`config.mk`:
```
export PLATFORM = ihp-sg13g2
export DESIGN_NAME = verifica_senha_multi
export DESIGN_NICKNAME = d
export VERILOG_FILES = /design/src/rtl/verifica_senha_multi.sv
export SDC_FILE = /design/constraint.sdc
export NUM_CORES = 1
export LEC_CHECK = 0
export BUFFER_PORTS_ARGS = -buffer_cell sg13g2_buf_2
export CELL_PAD_IN_SITES_DETAIL_PLACEMENT = 1
export CELL_PAD_IN_SITES_GLOBAL_PLACEMENT = 1
export CORE_MARGIN = 20
export CORE_UTILIZATION = 49
export CTS_CLUSTER_SIZE = 8
export DETAILED_ROUTE_END_ITERATION = 7
export PLACE_DENSITY_LB_ADDON = 0.1
export SLEW_MARGIN = 25
export SYNTH_ARGS = -nofsm -noshare
export SYNTH_HDL_FRONTEND = slang
export SYNTH_SLANG_ARGS = --single-unit
```
`constraint.sdc`:
```
create_clock -name clk -period 7.2 [get_ports clk]
set_input_delay 0 -clock clk [delete_from_list [all_inputs] [get_ports clk]]
set_output_delay 0 -clock clk [all_outputs]
set_load 0.02 [all_outputs]
```
`src/rtl/verifica_senha_multi.sv`:
```
// verifica_senha_multi: sequential search for any stored password hidden inside a typed digit sequence
//   clk, rst                      : clock, asynchronous active-high reset
//   valid_in                      : one-cycle start request, honoured only in IDLE
//   senha_teste, senhas_reais     : typed digits and stored slots, captured at the request
//   busy, done                    : busy from capture through the one-cycle done pulse
//   senha_ok, match_idx, fail_cnt : result, lowest matching slot, saturating consecutive-fail count
module verifica_senha_multi #(
    parameter int MAX_TESTE  = 20,
    parameter int MAX_REAL   = 12,
    parameter int MIN_LEN    = 4,
    parameter int NUM_SENHAS = 4,
    localparam int IW  = NUM_SENHAS > 1 ? $clog2(NUM_SENHAS) : 1,
    localparam int OW  = MAX_TESTE > 1 ? $clog2(MAX_TESTE) : 1,
    localparam int LTW = $clog2(MAX_TESTE + 1),
    localparam int LRW = $clog2(MAX_REAL + 1)
) (
    input  logic                             clk,
    input  logic                             rst,
    input  logic                             valid_in,
    input  logic [4*MAX_TESTE-1:0]           senha_teste,
    input  logic [4*MAX_REAL*NUM_SENHAS-1:0] senhas_reais,
    output logic                             busy,
    output logic                             done,
    output logic                             senha_ok,
    output logic [IW-1:0]                    match_idx,
    output logic [3:0]                       fail_cnt
);
    typedef enum logic [1:0] {IDLE, MEASURE, SEARCH, DONE} state_t;
    state_t                           state;
    logic [4*MAX_TESTE-1:0]           test_q;
    logic [4*MAX_REAL*NUM_SENHAS-1:0] real_q;
    logic [IW-1:0]                    slot;
    logic [OW-1:0]                    off;
    logic [LTW-1:0]                   len_t;
    logic [LRW-1:0]                   len_r, len_r_q;
    logic                             hit, skip, last_slot, last_win;
    // Lengths come from the first 0xF digit, so scanning downwards leaves the lowest one.
    // The window compare guards off+i because only i < len_r_q digits are meaningful.
    always_comb begin
        len_t = LTW'(MAX_TESTE);
        for (int i = MAX_TESTE - 1; i >= 0; i--)
            if (test_q[4*i +: 4] == 4'hF) len_t = LTW'(i);
        len_r = LRW'(MAX_REAL);
        for (int i = MAX_REAL - 1; i >= 0; i--)
            if (real_q[4*(int'(slot)*MAX_REAL+i) +: 4] == 4'hF) len_r = LRW'(i);
        hit = 1'b1;
        for (int i = 0; i < MAX_REAL; i++)
            if (i < int'(len_r_q) && int'(off) + i < MAX_TESTE &&
                real_q[4*(int'(slot)*MAX_REAL+i) +: 4] != test_q[4*(int'(off)+i) +: 4])
                hit = 1'b0;
        skip      = int'(len_r) < MIN_LEN || int'(len_r) > int'(len_t);
        last_slot = int'(slot) == NUM_SENHAS - 1;
        last_win  = int'(off) == int'(len_t) - int'(len_r_q);
    end
    always_ff @(posedge clk or posedge rst) begin
        if (rst) begin
            state     <= IDLE;
            test_q    <= '0;
            real_q    <= '0;
            slot      <= '0;
            off       <= '0;
            len_r_q   <= '0;
            busy      <= 1'b0;
            done      <= 1'b0;
            senha_ok  <= 1'b0;
            match_idx <= '0;
            fail_cnt  <= '0;
        end else begin
            case (state)
                IDLE: if (valid_in) begin
                    test_q    <= senha_teste;
                    real_q    <= senhas_reais;
                    slot      <= '0;
                    off       <= '0;
                    busy      <= 1'b1;
                    senha_ok  <= 1'b0;
                    match_idx <= '0;
                    state     <= MEASURE;
                end
                MEASURE: if (skip && last_slot) begin
                    state     <= DONE;
                    done      <= 1'b1;
                    fail_cnt  <= fail_cnt + {3'b0, fail_cnt != 4'hF};
                end else if (skip) begin
                    slot      <= slot + 1'b1;
                end else begin
                    off       <= '0;
                    len_r_q   <= len_r;
                    state     <= SEARCH;
                end
                SEARCH: if (hit) begin
                    state     <= DONE;
                    done      <= 1'b1;
                    senha_ok  <= 1'b1;
                    match_idx <= slot;
                    fail_cnt  <= '0;
                end else if (last_win && last_slot) begin
                    state     <= DONE;
                    done      <= 1'b1;
                    fail_cnt  <= fail_cnt + {3'b0, fail_cnt != 4'hF};
                end else if (last_win) begin
                    slot      <= slot + 1'b1;
                    state     <= MEASURE;
                end else begin
                    off       <= off + 1'b1;
                end
                default: begin
                    done      <= 1'b0;
                    busy      <= 1'b0;
                    state     <= IDLE;
                end
            endcase
        end
    end
endmodule

```
==> impl_metrics.toml, run 1 <==
[final_layout]
drive_gt1_share_pct = 16.36
final_area_um2 = 42070
seqCellArea_um2 = 14400
fin_nets = 2443
syn_to_final_growth_pct = 22.12
n_fill_cell = 3960
num_antenna_cells = 0
multi_input_comb_area_um2 = 17120

[die]
dieArea_um2 = 93120
start_util_pct = 49.85
die_w_um = 305.2
rows = 69
ios = 284
die_y_um = 305.2
coreArea_um2 = 69110
tapCellCount = 0

[global_route]
grt_pass1_wl_um = 146200
antenna_found_initial = 1
grt_overflow_total = 0
grt_usage_pct = 14.01
grt_pass1_vias = 16854
grt_max_degree = 9

[synth]
avgSynthCellArea_um2 = 21.55
seq_area_frac_synth_pct = 41.81
syn_nets = 1874
yosysWarnings = 1
synthFlopType = "dfrbpq_1"
postSynthRegisterBits = 294
ys_types = 40
syn_area_um2 = 34450
post_synth_inst_count = 1599

[clock_tree]
cts_made_buffers = 46
clockBufferDepth = 3
path_clk_slew_ps = 30
htree_num_levels = 3
cts.sink_count = 294
cts_resized = 0
cts_tree = "built"
hold_buffers = 274
root_buffer = "buf_8"
insertion_delay_ps = 330
post-cts-setup-buffers = 0

[sta]
finClkSkew_ps = 17.82
finalHoldViolCount = 0
slew_headroom_pct = 72.28
drv_slew = 0
period_share_pct = 51.79
finalSetupViolCount = 0
rsz0062_at_grt = "no"
fin_crit_ps = 3729
tns_ps = 0
tightest_slew_ps = 695.0
drv_fanout = 0
max_freq_mhz = 268.2

[critical_path]
required_ps = 7390
critPathSlowestCell = "buf_1"
crit_type = "flop to flop"
crit_fanout = 8
cp_cell_sequence = "buf_1 -> buf_1 -> buf_1 -> buf_1 -> mux4_1 -> mux2_1 -> mux2_1 -> a22oi_1 -> xnor2_1 -> nor2_1 -> a21o_1 -> nand4_1 -> nor4_2 -> buf_1 -> inv_2 -> and2_2 -> o21ai_1"
startpoint_type = "flop"
cpMostUsedCell = "buf_1"
end_kind = "flop"
worst-path-buf-inv = 6
cpLargestDelayFamily = "buffers and inverters"
critPathArrivalTime_ps = 3910
cpPeakStageDelay_ps = 360

[routing]
viasPerCell = 7.363
drc = 0
vias = 15978
dr.pass1.iters = 4
wirelength_um = 102500
wl_per_cell_um = 47.25
detail-route-antenna-nets = 0
initialDrtViolationCount = 1008

[placed_design]
dpl_cell_area_um2 = 35560
place.gp.congestion = 0.5852
hpwl_um = 71790
io_buffers = 283

[worst_hold_path]
hold_path.class = "primary input to flop"

[pwr]
powerDensity_nw_per_um2 = 238.3
irDropWorstVdd_uv = 7861
leakage_nw = 1863

[flow_run]
cap_violations = 0

[status]
status = "finished clean"
report_power, final:
part | internal (mW) | total [mW] | switching (mW)
logic | 2.37 | 4.68 | 2.31
registers | 3.32 | 3.93 | 0.612
clock network | 0.897 | 1.42 | 0.520
synth_stat cells, drive strengths merged, types with 4 or more instances:
library cell,instances,area (um2)
inv,25,150.6
nor2,60,460.9
a22oi,36,390.5
nand4,43,468.1
and3,4,50.80
nand2,53,388.3
mux2,367,6659
and4,20,290.3
nand3b,9,114.3
and2,33,303.0
xnor2,40,580.6
a21o,10,127.0
a221oi,23,333.8
nand3,21,190.5
o21ai,69,626.0
nor3,12,130.6
a21oi,55,509.8
or2,11,99.79
nor2b,21,197.8
mux4,119,4534
nand2b,17,154.2
xor2,16,232.2
buf,218,2776
or3,4,50.80
dfrbpq,294,14400
nor4,16,185.1
placed cells by master, fill, tap and decap left out, types with 2 or more instances in the layout:
cell	netlist	final
a21o_1	10	10
a21oi_1	53	53
a21oi_2	2	2
a221oi_1	23	23
a22oi_1	36	36
and2_1	31	31
and2_2	2	2
and3_1	4	4
and4_1	20	20
buf_1	61	182
buf_16	8	40
buf_2	72	283
buf_8	22	9
dfrbpq_1	294	294
dlygate4sd3_1	0	274
inv_1	21	21
inv_2	2	3
inv_4	2	2
mux2_1	367	367
mux4_1	119	119
nand2_1	52	52
nand2b_1	17	17
nand3_1	21	21
nand3b_1	9	9
nand4_1	43	43
nor2_1	53	53
nor2_2	7	7
nor2b_1	19	19
nor2b_2	2	2
nor3_1	9	9
nor3_2	3	3
nor4_1	15	15
o21ai_1	69	69
or2_1	11	11
or3_1	4	4
or4_1	3	3
xnor2_1	40	40
xor2_1	16	16
per-stage QoR:
stage / cells / hold WS, ps / utilization (%) / setup WS, ps / total power [mW]
2_1_floorplan: 1599 / 129.2 / - / 2033 / 7.478
3_3_place_gp: 1846 / 188.5 / 51.46 / 3631 / 8.254
3_5_place_dp: 1846 / 190.4 / 51.46 / 3556 / 8.325
4_1_cts: 2170 / 167.6 / 60.88 / 3527 / 9.820
5_1_grt: 2170 / 177.8 / 60.88 / 3289 / 10.40
6_report: 2170 / 220.2 / 60.88 / 3471 / 10.02
cell type report:
type                            instances  area share (%)
Multi-Input combinational cell       1062           40.70
Sequential cell                       294           34.23
Timing Repair Buffer                  739           19.88
Clock buffer                           49           4.817
Inverter                               25          0.3579
Clock inverter                          1         0.01725
worst register-to-register path: cells and delay by family (launching register included):
family / cells / stage delay [ps]
AOI/OAI and AO/OA: 3 / 330
xor gates and xnor gates: 1 / 80
buffers and inverters: 6 / 1590
DFF: 1 / 280
muxes: 3 / 570
and+or+nand+nor: 4 / 750
metal layers:
layer	wire length (um)	vias up	track usage, %	part of all wire [%]
Metal5	710	-	0.3151	0.69
Metal4	4393	21	0.8098	4.3
Metal3	44160	526	21.65	43
Metal2	53270	8042	34.64	52
Metal1	-	7389	-	-
sequential cells by signal, indices dropped and copies added, names as in the netlist, 2 cells and up:
register,flops
fail_cnt,4
len_r_q,4
match_idx,2
off,5
real_q,192
slot,2
state,2
test_q,80
path summary, 6_finish.rpt:
path	from	endpoint	slack [ps]	cells past startpoint
min in group asynchronous	rst	test_q[18]$_DFFE_PP0P_	420	3
worst min-delay path	senha_teste[46]	test_q[46]$_DFFE_PP0P_	220	3
worst max-delay path	off[0]$_DFFE_PP0P_	off[2]$_DFFE_PP0P_	3470	17
worst min register to register	real_q[114]$_DFFE_PP0P_	real_q[114]$_DFFE_PP0P_	320	1
worst max register to register	off[0]$_DFFE_PP0P_	off[2]$_DFFE_PP0P_	3470	17
max in group asynchronous	rst	real_q[123]$_DFFE_PP0P_	5200	9
cells by family after synthesis:
| family | count (synthesis) | share of synthesized area [%] |
|---|---|---|
| flops | 294 | 41.81 |
| buf+inv | 243 | 8.495 |
| compound gates | 193 | 5.768 |
| xor+xnor | 56 | 2.359 |
| mux | 486 | 32.49 |
| simple gates | 327 | 9.080 |
(Power assumes the default switching activity.)
==> run 2, diff against run 1 <==
==> constraint.sdc (replaced) <==
create_clock -name clk -period 3.6 [get_ports clk]
set_input_delay 0 -clock clk [delete_from_list [all_inputs] [get_ports clk]]
set_output_delay 0 -clock clk [all_outputs]
set_load 0.02 [all_outputs]
==> run 2 against run 1 <==
Core utilization up 0.29 points; fmax up 17%; count of clock-buffer cells in the layout unchanged; critical path type unchanged; critical endpoint is now off[1]$_DFFE_PP0P_; highest routed layer unchanged.
==> impl_metrics.toml, run 2 (same netlist as run 1, synthesis figures left out) <==
[critical_path]
startpoint_type = "flop"
crit_start = "off[0]$_DFFE_PP0P_"
crit_type = "flop to flop"
crit_fanout = 8
crit-reg2reg-launch = "off[0]$_DFFE_PP0P_"
critPathArrivalTime_ps = 3380
end_kind = "flop"
required_ps = 3800

[routing]
wirelength_um = 102500
viasPerCell = 7.306
vias = 15993
dr.pass1.iters = 4
initialDrtViolationCount = 1188
drc = 0
wl_per_cell_um = 46.84
detail-route-antenna-nets = 0

[pwr]
powerDensity_nw_per_um2 = 476.0
finalPower_mw = 20.12
leakage_nw = 1848
irDropWorstVdd_uv = 10450

[clock_tree]
post-cts-setup-buffers = 0
path_clk_slew_ps = 30
root_buffer = "buf_8"
clockBufferDepth = 3
cts_made_buffers = 46
htree_num_levels = 3
cts_tree = "built"
insertion_delay_ps = 330
cts.sink_count = 294

[final_layout]
multi_input_comb_area_um2 = 17120
n_fill_cell = 3960
syn_to_final_growth_pct = 22.70
seqCellArea_um2 = 14400
final_common_cell = "mux2_1"
regMostFlops = "real_q"
largestRegisters = "real_q (192), test_q (80), off (5)"
drive_gt1_share_pct = 17.00
fin_nets = 2461
largest_reg_flops = 192
layout_common_cells = "mux2_1 (367), buf_2 (296), dfrbpq_1 (294), dlygate4sd3_1 (274), buf_1 (184)"

[worst_hold_path]
worstHoldStart = "senha_teste[46]"
hold_path.class = "primary input to flop"

[sta]
tightest_slew_ps = 659.0
drv_fanout = 0
finalSetupViolCount = 0
drv_slew = 0
fin_crit_ps = 3180
finalHoldViolCount = 0
period_share_pct = 88.33
max_freq_mhz = 314.5
rsz0062_at_grt = "no"
tns_ps = 0
finClkSkew_ps = 22.22
slew_headroom_pct = 73.72

[global_route]
grtUsagemetal2_pct = 34.39
grt_max_degree = 9
grt_pass1_vias = 16944
metal4_usage_pct = 0.8373
use_metal3_pct = 22.12
grt_pass1_wl_um = 146300
grt_usage_pct = 14.00
grt_overflow_total = 0
grt.busiest_layer = "Metal2"
antenna_found_initial = 1

[die]
coreArea_um2 = 69110
die_y_um = 305.2
dieArea_um2 = 93120
tapCellCount = 0
ios = 284
die_w_um = 305.2
start_util_pct = 49.85
rows = 69

[flow_run]
cap_violations = 0

[placed_design]
io_buffers = 283
place.gp.congestion = 0.6082
hpwl_um = 72850

[status]
status = "finished clean"
run 2: cell types whose count changed in the layout (fill, tap and decap cells not counted), sizes merged:
| cell | before | now |
|---|---|---|
| buf | 514 | 532 |
| antennanp | 0 | 1 |
run 2: what timing repair did:
| action | 4_1_cts | 5_1_grt |
|---|---|---|
| gates resized for setup | 0 | 0 |
| hold endpoints to repair | 275 | 0 |
| hold buffers | 274 | 0 |
run 2: critical path, cell delays in order (launching register included):
cell,delay [ps]
dfrbpq_1,280
buf_1,330
buf_1,230
nor2b_1,210
a22oi_1,130
mux4_1,300
xnor2_1,130
nand4_1,150
and4_1,120
o21ai_1,130
nand4_1,150
nor4_2,390
buf_1,250
nor2_1,70
a21oi_1,90
a21o_1,80
run 2: final cells by class:
class	count	share of cell area (%)
clock inverters	1	0.01717
multi-input cells	1062	40.50
diodes	1	0.01288
flip-flops and latches	294	34.07
inverters	25	0.3605
clock buffers	49	4.794
repair buffers	757	20.24
run 2: metrics by stage:
stage               utilization, %  setup slack, ps  instances  hold WS, ps  instance area, um2
floorplan                        -            886.4       1599        129.2               34450
global placement             51.75            597.5       1864        188.8               35760
detailed placement           51.75            599.6       1864        190.3               35760
CTS                          61.16            596.9       2188        195.6               42270
global route                 61.17            332.3       2189        183.6               42270
finish                       61.17            420.1       2189        227.9               42270
run 2: report_power, final:
group | internal, mW | switching (mW)
Clock | 1.79 | 1.02
Sequential | 6.63 | 1.22
Combinational | 4.77 | 4.69
Total | 13.2 | 6.93
run 2: worst paths after layout:
kind | endpoint | slack [ps] | depth (start not counted)
setup / recovery | off[1]$_DFFE_PP0P_ | 420 | 15
hold / removal | test_q[46]$_DFFE_PP0P_ | 230 | 3
setup reg to reg | off[1]$_DFFE_PP0P_ | 420 | 15
hold reg to reg | match_idx[0]$_DFFE_PP0P_ | 310 | 2
max in group asynchronous | real_q[67]$_DFFE_PP0P_ | 2080 | 8
min in group asynchronous | real_q[3]$_DFFE_PP0P_ | 380 | 3
run 2: layer usage:
layer / vias to the layer above / wire, um
Metal5: - / 60
Metal2: 7987 / 52660
Metal1: 7428 / -
Metal4: 18 / 4781
Metal3: 560 / 45040
==> run 3, diff against run 2 <==
--- a/config.mk
+++ b/config.mk
@@ -5,7 +5,7 @@
 export SDC_FILE = /design/constraint.sdc
 export NUM_CORES = 1
 export LEC_CHECK = 0
-export BUFFER_PORTS_ARGS = -buffer_cell sg13g2_buf_2
+export BUFFER_PORTS_ARGS = -buffer_cell sg13g2_buf_4
 export CELL_PAD_IN_SITES_DETAIL_PLACEMENT = 1
 export CELL_PAD_IN_SITES_GLOBAL_PLACEMENT = 1
 export CORE_MARGIN = 20
==> run 3 against run 2 <==
Flip-flop and latch count unchanged; combinational power up 2%; via count increased by 1.7%; fmax decreased by 1.7%; design area grew 3.7%; sequential power increased by 1%; count of clock-buffer cells in the layout unchanged; total power is 1.5% higher; worst hold slack worse by 99 ps; critical endpoint is now state[0]$_DFFE_PP0P_.
==> impl_metrics.toml, run 3 (same netlist as run 1, synthesis figures left out) <==
[die]
rows = 69
die_w_um = 305.2
die_y_um = 305.2
ios = 284
dieArea_um2 = 93120
coreArea_um2 = 69110
start_util_pct = 49.85
tapCellCount = 0

[final_layout]
num_antenna_cells = 0
layout_common_cells = "mux2_1 (367), dfrbpq_1 (294), buf_4 (285), dlygate4sd3_1 (273), buf_1 (187)"
largestRegisters = "real_q (192), test_q (80), off (5)"
fin_nets = 2467
final_common_cell = "mux2_1"
n_fill_cell = 3808
drive_gt1_share_pct = 17.14
syn_to_final_growth_pct = 27.30
final_area_um2 = 43860
regMostFlops = "real_q"
largest_reg_flops = 192

[critical_path]
critPathArrivalTime_ps = 3430
crit_fanout = 8
crit_type = "flop to flop"
startpoint_type = "flop"
required_ps = 3800
end_kind = "flop"

[global_route]
grtUsagemetal2_pct = 37.37
grt_usage_pct = 14.67
use_metal3_pct = 22.28
grt_pass1_vias = 17093
antenna_found_initial = 0
metal4_usage_pct = 0.6817
grt_pass1_wl_um = 152400
grt_overflow_total = 0
grt_max_degree = 9
grt.busiest_layer = "Metal2"

[routing]
initialDrtViolationCount = 1028
dr.pass1.iters = 4
wl_per_cell_um = 48.89
viasPerCell = 7.415
drc = 0
detail-route-antenna-nets = 0
wirelength_um = 107300
vias = 16269

[pwr]
seqPwrFrac_pct = 38.9
leakage_nw = 1797
internal-power_mw = 13.28
switching_power_mw = 7.150
powerDensity_nw_per_um2 = 466.0
p_sw_share_pct = 34.99
pwr-share-comb_pct = 47.1
irDropWorstVdd_uv = 6627
clockPowerShare_pct = 14.0

[sta]
drv_slew = 0
tns_ps = 0
finClkSkew_ps = 17.91
max_freq_mhz = 309.2
tightest_slew_ps = 620.7
rsz0062_at_grt = "no"
drv_fanout = 0
finalHoldViolCount = 0
hold-worst-slack_ps = 129.0
fin_crit_ps = 3234
slew_headroom_pct = 75.24
finalSetupViolCount = 0
period_share_pct = 89.83

[clock_tree]
path_clk_slew_ps = 30
root_buffer = "buf_8"
clockBufferDepth = 3
cts_resized = 0
cts.sink_count = 294
htree_num_levels = 3
cts_made_buffers = 46
insertion_delay_ps = 320
cts_tree = "built"

[worst_hold_path]
hold_path.class = "primary input to asynchronous set/reset pin"

[status]
status = "finished clean"

[placed_design]
dpl_cell_area_um2 = 37360
hpwl_um = 75430
place.gp.congestion = 0.5941
io_buffers = 283

[flow_run]
cap_violations = 0
-- run 3: final cells by class --
type,count,area (um2),share of cell area [%]
clock inverters,1,7.258,0.01655
repair buffers,763,10140,23.13
clock buffers,49,2027,4.621
multi-input cells,1062,17120,39.04
flip-flops and latches,294,14400,32.84
inverters,25,152.4,0.3475
-- run 3: critical path: stages (launching register included) --
cell	delay, ps
dfrbpq_1	360
buf_2	220
buf_1	290
mux2_1	250
mux2_1	200
o21ai_1	260
xnor2_1	190
nor4_1	150
nor4_1	80
nor3_1	200
nand3_1	160
nor4_2	340
nor3_2	170
nor3_1	140
or2_1	90
-- run 3: routing by layer --
layer / routed length, um / part of all wire [%]
Metal2: 56240 / 52
Metal3: 45790 / 43
Metal4: 5058 / 4.7
Metal5: 182 / 0.17
-- run 3: power by group through the flow --
stage,Sequential (mW),Combinational [mW],Clock [mW]
floorplan,7.00,7.90,0
global placement,7.83,8.91,0
detailed placement,7.84,9.05,0
finish,7.96,9.62,2.85
global route,8.07,10.2,2.95
CTS,7.82,9.28,2.78
-- run 3: worst paths after layout --
| check | startpoint | to | slack, ps | cells past startpoint |
|---|---|---|---|---|
| max reg2reg | off[0]$_DFFE_PP0P_ | state[0]$_DFFE_PP0P_ | 370 | 14 |
| max | off[0]$_DFFE_PP0P_ | state[0]$_DFFE_PP0P_ | 370 | 14 |
| min in group clk | senha_teste[66] | test_q[66]$_DFFE_PP0P_ | 250 | 3 |
| min reg2reg | busy$_DFFE_PP0P_ | busy$_DFFE_PP0P_ | 320 | 2 |
| min | rst | real_q[43]$_DFFE_PP0P_ | 130 | 3 |
| max in group asynchronous | rst | real_q[37]$_DFFE_PP0P_ | 2390 | 7 |
-- run 3: what timing repair did --
item	CTS	global route
hold buffers	273	0
setup buffers	0	0
hold endpoints to repair	274	0
-- run 3: metrics by stage --
stage                     utilization, %  std cells  total power [mW]  setup slack [ps]
after floorplan                        -       1599             14.90             886.4
after global placement             54.06       1870             16.74             511.6
after detailed placement           54.07       1871             16.88             475.2
after CTS                          63.46       2194             19.88             444.7
after global routing               63.46       2194             21.17             170.2
final                              63.46       2194             20.43             366.2
